===== src/rtl/key_debounce.sv =====
`default_nettype none
// ============================================================================
// Module   : key_debounce
// Brief    : Active-low push-button conditioner: sync, debounce, press/release/
//            long-press events and a wrapping press counter.
// Revision : 1.0
// ============================================================================
module key_debounce #(
    parameter int DEBOUNCE_CNT = 1_000_000,
    parameter int LONG_CNT     = 50_000_000,
    parameter int CNT_W        = 26
) (
    input  logic       clk,
    input  logic       rst_n,
    input  logic       key_in,
    output logic       key_level,
    output logic       key_press,
    output logic       key_release,
    output logic       key_long,
    output logic [7:0] press_count
);

    typedef enum logic [1:0] {
        S_IDLE       = 2'd0,
        S_PRESS_DB   = 2'd1,
        S_HELD       = 2'd2,
        S_RELEASE_DB = 2'd3
    } state_t;

    localparam logic [CNT_W-1:0] c_db_max   = CNT_W'(DEBOUNCE_CNT - 1);
    localparam logic [CNT_W-1:0] c_long_max = CNT_W'(LONG_CNT - 1);

    logic             r_sync1;
    logic             r_sync2;
    state_t           r_state;
    logic [CNT_W-1:0] r_db_cnt;
    logic [CNT_W-1:0] r_hold_cnt;
    logic             r_long_done;

    state_t           w_state_nxt;
    logic [CNT_W-1:0] w_db_cnt_nxt;
    logic [CNT_W-1:0] w_hold_cnt_nxt;
    logic             w_long_done_nxt;
    logic             w_level_nxt;
    logic             w_press_nxt;
    logic             w_release_nxt;
    logic             w_long_nxt;
    logic [7:0]       w_count_nxt;

    // Synchronisers reset to 1 so a key held through reset is seen as a fresh press
    always_ff @(posedge clk or negedge rst_n) begin
        if (!rst_n) begin
            r_sync1     <= 1'b1;
            r_sync2     <= 1'b1;
            r_state     <= S_IDLE;
            r_db_cnt    <= '0;
            r_hold_cnt  <= '0;
            r_long_done <= 1'b0;
            key_level   <= 1'b0;
            key_press   <= 1'b0;
            key_release <= 1'b0;
            key_long    <= 1'b0;
            press_count <= 8'd0;
        end else begin
            r_sync1     <= key_in;
            r_sync2     <= r_sync1;
            r_state     <= w_state_nxt;
            r_db_cnt    <= w_db_cnt_nxt;
            r_hold_cnt  <= w_hold_cnt_nxt;
            r_long_done <= w_long_done_nxt;
            key_level   <= w_level_nxt;
            key_press   <= w_press_nxt;
            key_release <= w_release_nxt;
            key_long    <= w_long_nxt;
            press_count <= w_count_nxt;
        end
    end

    always_comb begin
        w_state_nxt     = r_state;
        w_db_cnt_nxt    = r_db_cnt;
        w_hold_cnt_nxt  = r_hold_cnt;
        w_long_done_nxt = r_long_done;
        w_level_nxt     = key_level;
        w_press_nxt     = 1'b0;
        w_release_nxt   = 1'b0;
        w_long_nxt      = 1'b0;
        w_count_nxt     = press_count;

        // Hold timer keeps running through release bounce so long-press timing is unaffected
        if (r_state == S_HELD || r_state == S_RELEASE_DB) begin
            if (r_hold_cnt != c_long_max) begin
                w_hold_cnt_nxt = r_hold_cnt + 1'b1;
            end else if (!r_long_done) begin
                w_long_nxt      = 1'b1;
                w_long_done_nxt = 1'b1;
            end
        end

        case (r_state)
            S_IDLE: begin
                if (!r_sync2) begin
                    w_state_nxt  = S_PRESS_DB;
                    w_db_cnt_nxt = '0;
                end
            end
            S_PRESS_DB: begin
                if (r_sync2) begin
                    w_state_nxt = S_IDLE;
                end else if (r_db_cnt == c_db_max) begin
                    w_state_nxt     = S_HELD;
                    w_press_nxt     = 1'b1;
                    w_level_nxt     = 1'b1;
                    w_count_nxt     = press_count + 8'd1;
                    w_hold_cnt_nxt  = '0;
                    w_long_done_nxt = 1'b0;
                end else begin
                    w_db_cnt_nxt = r_db_cnt + 1'b1;
                end
            end
            S_HELD: begin
                if (r_sync2) begin
                    w_state_nxt  = S_RELEASE_DB;
                    w_db_cnt_nxt = '0;
                end
            end
            S_RELEASE_DB: begin
                if (!r_sync2) begin
                    w_state_nxt = S_HELD;
                end else if (r_db_cnt == c_db_max) begin
                    w_state_nxt     = S_IDLE;
                    w_release_nxt   = 1'b1;
                    w_level_nxt     = 1'b0;
                    w_hold_cnt_nxt  = '0;
                    w_long_done_nxt = 1'b0;
                end else begin
                    w_db_cnt_nxt = r_db_cnt + 1'b1;
                end
            end
            default: w_state_nxt = S_IDLE;
        endcase
    end

endmodule
`default_nettype wire

===== config.mk =====
export PLATFORM = ihp-sg13g2
export DESIGN_NAME = key_debounce
export DESIGN_NICKNAME = d
export VERILOG_FILES = /design/src/rtl/key_debounce.sv
export SDC_FILE = /design/constraint.sdc
export NUM_CORES = 1
export LEC_CHECK = 0
export BUFFER_PORTS_ARGS = -buffer_cell sg13g2_buf_4
export CAP_MARGIN = 20
export CORE_MARGIN = 35
export CORE_UTILIZATION = 55
export CTS_BUF_LIST = sg13g2_buf_16
export DETAILED_ROUTE_END_ITERATION = 8
export GPL_TIMING_DRIVEN = 0
export PLACE_DENSITY = 0.86
export REMOVE_ABC_BUFFERS = 1
export SYNTH_ARGS = -nofsm -noshare
export SYNTH_HDL_FRONTEND = slang
export SYNTH_SLANG_ARGS = --single-unit

===== constraint.sdc =====
create_clock -name clk -period 2.59 [get_ports clk]
set_input_delay 0.1295 -clock clk [delete_from_list [all_inputs] [get_ports clk]]
set_output_delay 0.1295 -clock clk [all_outputs]
set_load 0.02 [all_outputs]

==> impl_metrics.csv, run 1 <==
group,metric,value,unit
cts,clk_path_buf_depth,2,
worst_hold_path,min_path_type,"input pin to register",
synthesis,synth_top_area_share,0.5264,
detailed_routing,drt_first_iter_violations,224,
cts,cts_resized,0,
cts,clock-sinks,69,
detailed_routing,antenna_left,0,
cts,clk_latency,0.21,ns
floorplanning,rows,27,
global_routing,grt_pass1_vias,2991,
power_and_ir_drop,leakagePower,283.2,nW
floorplanning,io_pins,15,
power_and_ir_drop,powerDensity,382.3,mW/mm²
worst_setup_path,critical_path_class,"register to register",
floorplanning,die_h,178.1,µm
detailed_routing,num_vias,3092,
power_and_ir_drop,ir_drop,0.01239,V
global_routing,grt_max_degree,17,
worst_setup_path,crit_required,2.67,ns
placed_design,pre_cts_ws,0.8776,ns
timing,fin_crit,1.861,ns
cells_and_area,nets,421,
detailed_routing,wl,12350,µm
placed_design,portBuffers,14,
cts,cts-buffers-inserted,17,
synthesis,syn_avg_cell_area,17.31,µm²
timing,worst_pin_slew,0.4099,ns
detailed_routing,routed-wl-metal4,758,µm
global_routing,antenna_found_initial,0,
cells_and_area,drive_gt1_frac,0.09133,
placed_design,dpl.hpwl,7960,µm
synthesis,ys_warn_count,1,
worst_hold_path,hp-start,"key_in",
cells_and_area,register_area,0.003380,mm²
run,maxCapViolCount,0,
detailed_routing,metal3_length,5157,µm
global_routing,grt-ovfl-total,0,
worst_setup_path,cp-start-kind,"register",
power_and_ir_drop,power.internal,2.443,mW
timing,finalSetupTns,0,ns
detailed_routing,first_pass_iters,4,
timing,slew_violations,0,
power_and_ir_drop,power,2.872,mW
global_routing,grt_pass1_wl,20000,µm
floorplanning,dieArea,0.03170,mm²
synthesis,synth_ff_type,"dfrbpq_1",
power_and_ir_drop,p_sw_frac,0.1494,
synthesis,synth.area.top_cells,"dfrbpq_1 53%, nand3_1 5.4%, nor2_1 5.1%",
synthesis,ys_ff_latch,69,
timing,clock.fmax,0.5373,GHz
synthesis,synth_seq_area_share,0.5264,
synthesis,yosysTopAreaCell,"dfrbpq_1",
cts,clkTransAtPathRegs,0.02,ns
cells_and_area,syn_to_final_growth,17.01,%
timing,finalCritPeriodShare,0.7186,
detailed_routing,avgRoutedWirePerCell,28.92,µm
power_and_ir_drop,p_comb_frac,0.019,
detailed_routing,drt-metal2-wl,6399,µm
floorplanning,initial_core_util,0.5826,
power_and_ir_drop,p_clk_frac,0.464,
cells_and_area,fillers,434,
detailed_routing,avgViaCountPerCell,7.241,
synthesis,syn_area,0.006421,mm²
placed_design,gp_congestion,0.5061,
timing,clock_skew,0.006982,ns
floorplanning,die_w,178.1,µm
floorplanning,core,0.01102,mm²
timing,fin_ws,0.7288,ns
cts,hold_buffers,0,
cts,root_buffer,"buf_16",
cells_and_area,finalCoreUtilization,0.6816,
power_and_ir_drop,switchingPower,0.4293,mW
timing,rsz0062_at_grt,"false",
cells_and_area,multi_input_area,0.002821,mm²
worst_setup_path,r2r_start,"r_state[1]",
synthesis,post_synth_inst_count,371,
synthesis,synthMostInstantiatedCell,"dfrbpq_1",
detailed_routing,drc_errors,0,
worst_setup_path,crit_start,"r_state[1]",
outcome,violations,"fanout limit",
cts,htreeDepth,4,
power_and_ir_drop,seqPwrFrac,0.517,
cts,cts_setup_buffers,0,
worst_setup_path,end_kind,"register",
global_routing,grtUsageTotal,0.05484,
floorplanning,n_tap_cell,0,
timing,finalHoldViolations,0,
worst_setup_path,crit_arrival,1.94,ns
timing,setup_violations,0,
timing,relSlewSlack,0.8365,
cells_and_area,antenna_cells,0,
timing,drv_fanout,1,
synthesis,synthTopCellsByCount,"69 x dfrbpq_1, 45 x nor2_1, 38 x nand3_1, 23 x nand2_1, 22 x xnor2_1",
cts,tritoncts,"done",
synthesis,synth_cell_types,34,
outcome,status,"complete, but fails checks",
worst_setup_path,path_max_fanout,8,
## state kept, by name (all words and copies together), names as in the netlist
name,cells
r_state,2
r_sync1,1
r_sync2,1
key_press,1
r_db_cnt,26
key_level,1
r_hold_cnt,26
r_long_done,1
key_release,1
key_long,1
press_count,8
## cell usage in the layout (no fill, tap or decap), types with 18 or more instances in the layout
cell type / instances
dfrbpq_1: 69
nor2_1: 45
nand3_1: 38
buf_1: 27
inv_1: 26
nand2_1: 23
xnor2_1: 22
nand4_1: 20
o21ai_1: 19
xor2_1: 18
## final timing paths
check | depth (start not counted) | end | slack (ns)
setup / recovery | 7 | r_db_cnt[19] | 0.73
hold / removal | 2 | r_sync1 | 0.04
setup reg to reg | 7 | r_db_cnt[19] | 0.73
hold reg to reg | 0 | r_sync2 | 0.19
max in group asynchronous | 5 | r_db_cnt[24] | 1.59
min in group asynchronous | 2 | r_hold_cnt[25] | 0.29
## power by group through the flow
| stage | Combinational (mW) | Clock (mW) | Sequential (mW) |
|---|---|---|---|
| 2_1_floorplan | 0.0237 | 0 | 1.49 |
| 3_3_place_gp | 0.0426 | 0 | 1.50 |
| 3_5_place_dp | 0.0531 | 0 | 1.50 |
| 4_1_cts | 0.0550 | 1.34 | 1.48 |
| 5_1_grt | 0.0616 | 1.39 | 1.49 |
| 6_report | 0.0554 | 1.33 | 1.49 |
## metal layers
layer / share of wire / GRT usage / vias up
Metal5: 0.0027 / 0 / -
Metal4: 0.061 / 0.001818 / 8
Metal3: 0.42 / 0.07895 / 152
Metal2: 0.52 / 0.1460 / 1468
Metal1: - / - / 1464
## per-stage QoR
step	area (µm²)	std cells	hold WS (ns)
after floorplan	6283	358	0.1803
after global placement	6486	372	0.1865
after detailed placement	6682	399	0.1864
after CTS	7513	427	0.03396
after global routing	7513	427	0.03665
final	7513	427	0.04163
## cells by family after synthesis
kind of cell    Yosys count  synth area share
compound gates           36           0.05425
xor+xnor                 40           0.09042
flops                    69            0.5264
buf+inv                  28           0.03419
mux                       4           0.01130
simple gates            194            0.2834
## worst max-delay path, cell delays in order, from the launching register on
cell and delay, ns:
dfrbpq_1 0.21, buf_1 0.20, xor2_1 0.26, buf_1 0.21, and4_1 0.30, nand3_1 0.25, or3_1 0.18, a21oi_1 0.09
## cell type report
type	count	share of cell area
clock buffers	17	0.1026
clock inverters	11	0.007969
inverters	15	0.01087
multi-input cells	274	0.3755
repair buffers	41	0.05313
flip-flops and latches	69	0.4499
(Power assumes the default switching activity.)
==> run 2: changes to the inputs <==
ABC_AREA = 1   (was unset)
CORE_UTILIZATION = 54   (was 55)
PLACE_DENSITY = 0.88   (was 0.86)
clock period = 1.5 ns   (was 2.59 ns; I/O delays follow)
==> impl_metrics.csv, run 2 <==
group,metric,value,unit
synthesis,synth_xor_area_frac,0.02806,
detailed_routing,wl,22740,µm
detailed_routing,avgViaCountPerCell,7.286,
timing,drv_fanout,1,
synthesis,synthMostInstantiatedCell,"inv_1",
detailed_routing,avgRoutedWirePerCell,36.14,µm
worst_setup_path,cpLargestDelayFamily,"simple AND/OR/NAND/NOR gates",
run,maxCapViolCount,0,
detailed_routing,drt-metal2-wl,10630,µm
timing,whs,0.2256,ns
cells_and_area,finalCoreUtilization,0.8924,
cells_and_area,final_common_cell,"buf_1",
worst_setup_path,crit_chain,"buf_1 > inv_2 > nor3_2 > nand3_1 > nand3b_1 > nor3_2 > nand3_1 > nor4_2 > nand2_2 > nor2_2 > inv_2 > nor4_2 > nor2_1 > nor3_2",
detailed_routing,drt_first_iter_violations,529,
synthesis,synth_seq_area_share,0.5446,
detailed_routing,antenna_left,0,
detailed_routing,metal3_length,6593,µm
cells_and_area,fillers,276,
cts,tritoncts,"done",
synthesis,ys_warn_count,1,
synthesis,synth_top_area_share,0.5446,
worst_setup_path,path_max_fanout,2,
cts,htreeDepth,4,
timing,relSlewSlack,0.8772,
floorplanning,io_pins,15,
global_routing,grtUsageTotal,0.08481,
synthesis,post_synth_inst_count,404,
cts,root_buffer,"buf_16",
power_and_ir_drop,leakagePower,182.2,nW
floorplanning,core,0.01092,mm²
floorplanning,die_w,177.2,µm
timing,finalSetupTns,-20.43,ns
outcome,violations,"fanout limit, setup timing",
floorplanning,die_h,177.2,µm
global_routing,antenna_found_initial,0,
timing,clock_skew,0.02020,ns
worst_hold_path,min_path_type,"input pin to asynchronous set/reset pin",
cells_and_area,final_cell_mix,"131 x buf_1, 66 x inv_1, 55 x dfrbpq_1",
synthesis,yosysTopAreaCell,"dfrbpq_1",
detailed_routing,routed-wl-metal4,5442,µm
cts,clkTransAtPathRegs,0.03,ns
timing,fin_ws,-0.5521,ns
synthesis,muxShareOfSynthArea,0,
power_and_ir_drop,power,5.122,mW
detailed_routing,num_vias,4583,
worst_setup_path,cp_num_buf_inv,3,
synthesis,syn_avg_cell_area,15.36,µm²
floorplanning,dieArea,0.03140,mm²
cts,clk_path_buf_depth,2,
worst_setup_path,crit_arrival,2.13,ns
cells_and_area,antenna_cells,0,
power_and_ir_drop,ir_drop,0.007422,V
synthesis,synth_comb_area_leader,"simple AND/OR/NAND/NOR gates",
timing,worst_pin_slew,0.3080,ns
timing,setup_violations,65,
global_routing,grt-ovfl-total,0,
floorplanning,rows,27,
detailed_routing,first_pass_iters,5,
worst_setup_path,critPathMostFrequentCell,"nor3_2",
floorplanning,initial_core_util,0.5682,
cts,cts-buffers-inserted,17,
worst_setup_path,critical_path_class,"register to register",
placed_design,dpl.hpwl,8264,µm
timing,rsz0062_at_grt,"true",
global_routing,grt_max_degree,17,
worst_setup_path,cp_slowest_cell,"dfrbpq_2",
timing,finalCritPeriodShare,1.368,
cells_and_area,drive_gt1_frac,0.3847,
placed_design,portBuffers,14,
global_routing,grt_pass1_wl,29500,µm
synthesis,syn_area,0.006207,mm²
worst_setup_path,cp-start-kind,"register",
synthesis,synth_compound_area_frac,0.05466,
cts,clock-sinks,69,
synthesis,synth_cell_types,28,
floorplanning,n_tap_cell,0,
power_and_ir_drop,powerDensity,525.4,mW/mm²
placed_design,gp_congestion,0.4663,
cells_and_area,top_regs,"r_db_cnt (26), r_hold_cnt (26), press_count (8)",
cells_and_area,syn_to_final_growth,57.06,%
synthesis,yosys.area_share.simple,0.3055,
placed_design,dpl_cell_area,0.006512,mm²
outcome,status,"complete, but fails checks",
synthesis,synthTopCellsByCount,"70 x inv_1, 69 x dfrbpq_1, 64 x nor2_1, 44 x nor3_1, 34 x nand2_1",
detailed_routing,drc_errors,0,
cells_and_area,final_area,0.009749,mm²
worst_setup_path,max_stage_delay,0.19,ns
timing,fin_crit,2.052,ns
timing,slew_violations,0,
worst_setup_path,end_kind,"register",
cells_and_area,nets,623,
synthesis,synth.area.top_cells,"dfrbpq_1 54%, nor2_1 7.5%, nor3_1 6.4%",
synthesis,synth_ff_type,"dfrbpq_1",
global_routing,grt_pass1_vias,3992,
timing,clock.fmax,0.4873,GHz
synthesis,ys_ff_latch,69,
cts,clk_latency,0.22,ns
worst_setup_path,crit_required,1.58,ns
timing,finalHoldViolations,0,
==> run 2: cell count changes after synthesis, sizes merged, moves of 14 or more <==
cell | previous run | this run
xnor2 | 22 | 8
inv | 15 | 72
nand3 | 38 | 12
nand2 | 23 | 40
nor2 | 46 | 68
xor2 | 18 | 4
nor3 | 18 | 48
==> run 2: final cells by class <==
type	count	area, µm²	area share
inverters	72	444.5	0.04560
flip-flops and latches	69	3406	0.3493
repair buffers	200	2099	0.2153
clock inverters	11	59.88	0.006142
multi-input cells	260	2968	0.3045
clock buffers	17	771.1	0.07910
==> run 2: routing by layer <==
layer   share of wire  global-route usage  up-vias
Metal1              -                   -     1831
Metal2           0.47              0.2418     2147
Metal3           0.29             0.08635      585
Metal4           0.24             0.03223       20
Metal5         0.0032                   0        -
==> run 2: cell families (layout without fill, tap and decap cells) <==
| kind of cell | after synthesis | after routing |
|---|---|---|
| simple gates | 213 | 213 |
| buf+inv | 75 | 300 |
| flops | 69 | 69 |
| compound gates | 35 | 35 |
| xor+xnor | 12 | 12 |
==> run 2: final timing paths <==
path	from	to	slack, ns	cells past startpoint
min in group clk	r_sync1	r_sync2	0.23	0
max in group asynchronous	rst_n	r_db_cnt[6]	0.65	4
hold reg to reg	r_sync1	r_sync2	0.23	0
setup / recovery	r_hold_cnt[1]	r_hold_cnt[23]	-0.55	14
setup reg to reg	r_hold_cnt[1]	r_hold_cnt[23]	-0.55	14
hold / removal	rst_n	press_count[4]	0.23	2
==> run 2: repair_timing <==
action                                  CTS  global route
cloned                                    0             0
setup buffers                           192            49
gates resized for setup                  89           135
pin swaps                                41            60
hold buffers                              1             0
endpoints found under the hold margin     1             0
endpoints found under the setup margin   45            62
==> run 2: stage by stage <==
step	setup slack, ns	instances
floorplan	-0.08026	401
global placement	-0.3705	415
detailed placement	-0.5206	432
CTS	-0.3058	633
global route	-0.6542	629
finish	-0.5521	629
==> run 2: power by group <==
| part | switching (mW) | total [mW] | internal (mW) |
|---|---|---|---|
| sequential | 0.0159 | 2.55 | 2.53 |
| clock | 0.748 | 2.40 | 1.65 |
| combinational | 0.103 | 0.173 | 0.0694 |
| total | 0.867 | 5.12 | 4.25 |
==> run 3: changes to the inputs <==
SKIP_LAST_GASP = 1   (was unset)
==> impl_metrics.csv, run 3 (synthesized netlist as in run 2, its figures left out) <==
group,metric,value,unit
cells_and_area,nets,622,
cts,root_buffer,"buf_16",
cells_and_area,final_area,0.009665,mm²
run,maxCapViolCount,0,
timing,worst_pin_slew,0.3050,ns
floorplanning,rows,27,
detailed_routing,drt_first_iter_violations,486,
timing,fin_ws,-0.5571,ns
detailed_routing,first_pass_iters,5,
placed_design,pre_cts_ws,-0.5206,ns
cts,clk_path_buf_depth,2,
global_routing,grt-ovfl-total,0,
global_routing,grt_max_degree,17,
worst_setup_path,crit_required,1.59,ns
detailed_routing,avgRoutedWirePerCell,35.12,µm
outcome,violations,"fanout limit, setup timing",
global_routing,grtUsageTotal,0.08298,
cts,clk_latency,0.22,ns
timing,finalHoldViolations,0,
detailed_routing,avgViaCountPerCell,7.186,
power_and_ir_drop,powerDensity,531.6,mW/mm²
power_and_ir_drop,leakagePower,182.7,nW
floorplanning,initial_core_util,0.5682,
global_routing,grt_pass1_vias,4018,
placed_design,dp_cells,432,
floorplanning,dieArea,0.03140,mm²
timing,setup_violations,62,
cells_and_area,antenna_cells,0,
detailed_routing,antenna_left,0,
cells_and_area,drive_gt1_frac,0.3774,
cells_and_area,finalCoreUtilization,0.8847,
cts,htreeDepth,4,
timing,clock.fmax,0.4861,GHz
placed_design,dpl_cell_area,0.006512,mm²
timing,finalSetupTns,-19.02,ns
power_and_ir_drop,ir_drop,0.006870,V
detailed_routing,drt-metal2-wl,10700,µm
cts,clkTransAtPathRegs,0.02,ns
floorplanning,n_tap_cell,0,
worst_setup_path,crit_arrival,2.14,ns
detailed_routing,wl,22050,µm
cells_and_area,multi_input_area,0.002928,mm²
cells_and_area,register_area,0.003406,mm²
cts,cts-buffers-inserted,17,
cells_and_area,fillers,297,
worst_setup_path,critical_path_class,"register to register",
detailed_routing,routed-wl-metal4,4839,µm
worst_setup_path,cp-start-kind,"register",
worst_setup_path,end_kind,"register",
detailed_routing,num_vias,4513,
placed_design,portBuffers,14,
cells_and_area,syn_to_final_growth,55.71,%
timing,finalCritPeriodShare,1.371,
cts,tritoncts,"done",
worst_hold_path,min_path_type,"input pin to asynchronous set/reset pin",
worst_setup_path,critPathMostFrequentCell,"nand2_2",
floorplanning,die_h,177.2,µm
global_routing,antenna_found_initial,0,
detailed_routing,metal3_length,6454,µm
timing,rsz0062_at_grt,"true",
cells_and_area,final_cell_mix,"134 x buf_1, 64 x inv_1, 55 x dfrbpq_1",
floorplanning,io_pins,15,
timing,fin_crit,2.057,ns
floorplanning,die_w,177.2,µm
worst_setup_path,max_stage_delay,0.19,ns
timing,drv_fanout,1,
floorplanning,core,0.01092,mm²
timing,slew_violations,0,
timing,relSlewSlack,0.8784,
placed_design,dpl.hpwl,8264,µm
worst_setup_path,cp_slowest_cell,"dfrbpq_2",
global_routing,grt_pass1_wl,29170,µm
cells_and_area,final_common_cell,"buf_1",
cells_and_area,top_regs,"r_db_cnt (26), r_hold_cnt (26), press_count (8)",
cts,clock-sinks,69,
detailed_routing,drc_errors,0,
placed_design,gp_congestion,0.4663,
cells_and_area,instances_no_fill,628,
timing,clock_skew,0.01691,ns
worst_setup_path,path_max_fanout,3,
outcome,status,"complete, but fails checks",
worst_setup_path,crit_chain,"nand2_2 > inv_2 > nand2_2 > nor2_2 > nand2_2 > nor2b_2 > nand2_2 > nor2_2 > nand3_1 > nor2_2 > nand3_1 > nor3_2 > and2_2 > nand2_2 > nor3_2 > nor2_2 > nor3_1",
[run 3: cell types whose count changed in the layout (fill, tap and decap cells not counted), sizes merged]
cell,change
buf,-1
[run 3: worst paths after layout]
kind	startpoint	end	slack [ns]	cells past startpoint
worst max-delay path	r_db_cnt[0]	r_db_cnt[18]	-0.56	17
worst min-delay path	rst_n	press_count[4]	0.20	2
worst max register to register	r_db_cnt[0]	r_db_cnt[18]	-0.56	17
worst min register to register	r_sync1	r_sync2	0.21	0
max in group asynchronous	rst_n	r_sync2	0.67	4
min in group clk	r_sync1	r_sync2	0.21	0
[run 3: area by class of cell]
class                           instances  area share
Sequential cell                        69      0.3524
Multi-Input combinational cell        260      0.3030
Timing Repair Buffer                  199      0.2119
Clock buffer                           17     0.07978
Inverter                               72     0.04674
Clock inverter                         11    0.006195
[run 3: per-stage QoR]
| step | power (mW) | hold slack [ns] |
|---|---|---|
| floorplan | 2.593 | 0.1258 |
| global placement | 2.625 | 0.1841 |
| detailed placement | 2.640 | 0.1910 |
| CTS | 4.964 | 0.2023 |
| global route | 5.223 | 0.1935 |
| finish | 5.138 | 0.1952 |
[run 3: report_power, final]
group	switching, mW	internal [mW]	total [mW]
Combinational	0.108	0.0812	0.189
Clock	0.749	1.65	2.40
Sequential	0.0152	2.53	2.55
Total	0.871	4.27	5.14
[run 3: worst max-delay path, delay by kind of cell, from the launching register on]
kind / cells / cell delay (ns)
buffers and inverters: 1 / 0.05
flip-flops: 1 / 0.19
AND/OR/NAND/NOR: 16 / 1.70
[run 3: timing repair]
item	CTS	global route
setup buffers	192	61
endpoints found under the setup margin	45	64
endpoints found under the hold margin	1	0
pin swaps	40	68
hold buffers	1	0
gates resized for setup	74	138
[run 3: per-layer routing]
metal / global-route usage / share of wire
Metal2: 0.2324 / 0.49
Metal3: 0.08602 / 0.29
Metal4: 0.03378 / 0.22
Metal5: 0 / 0.0025
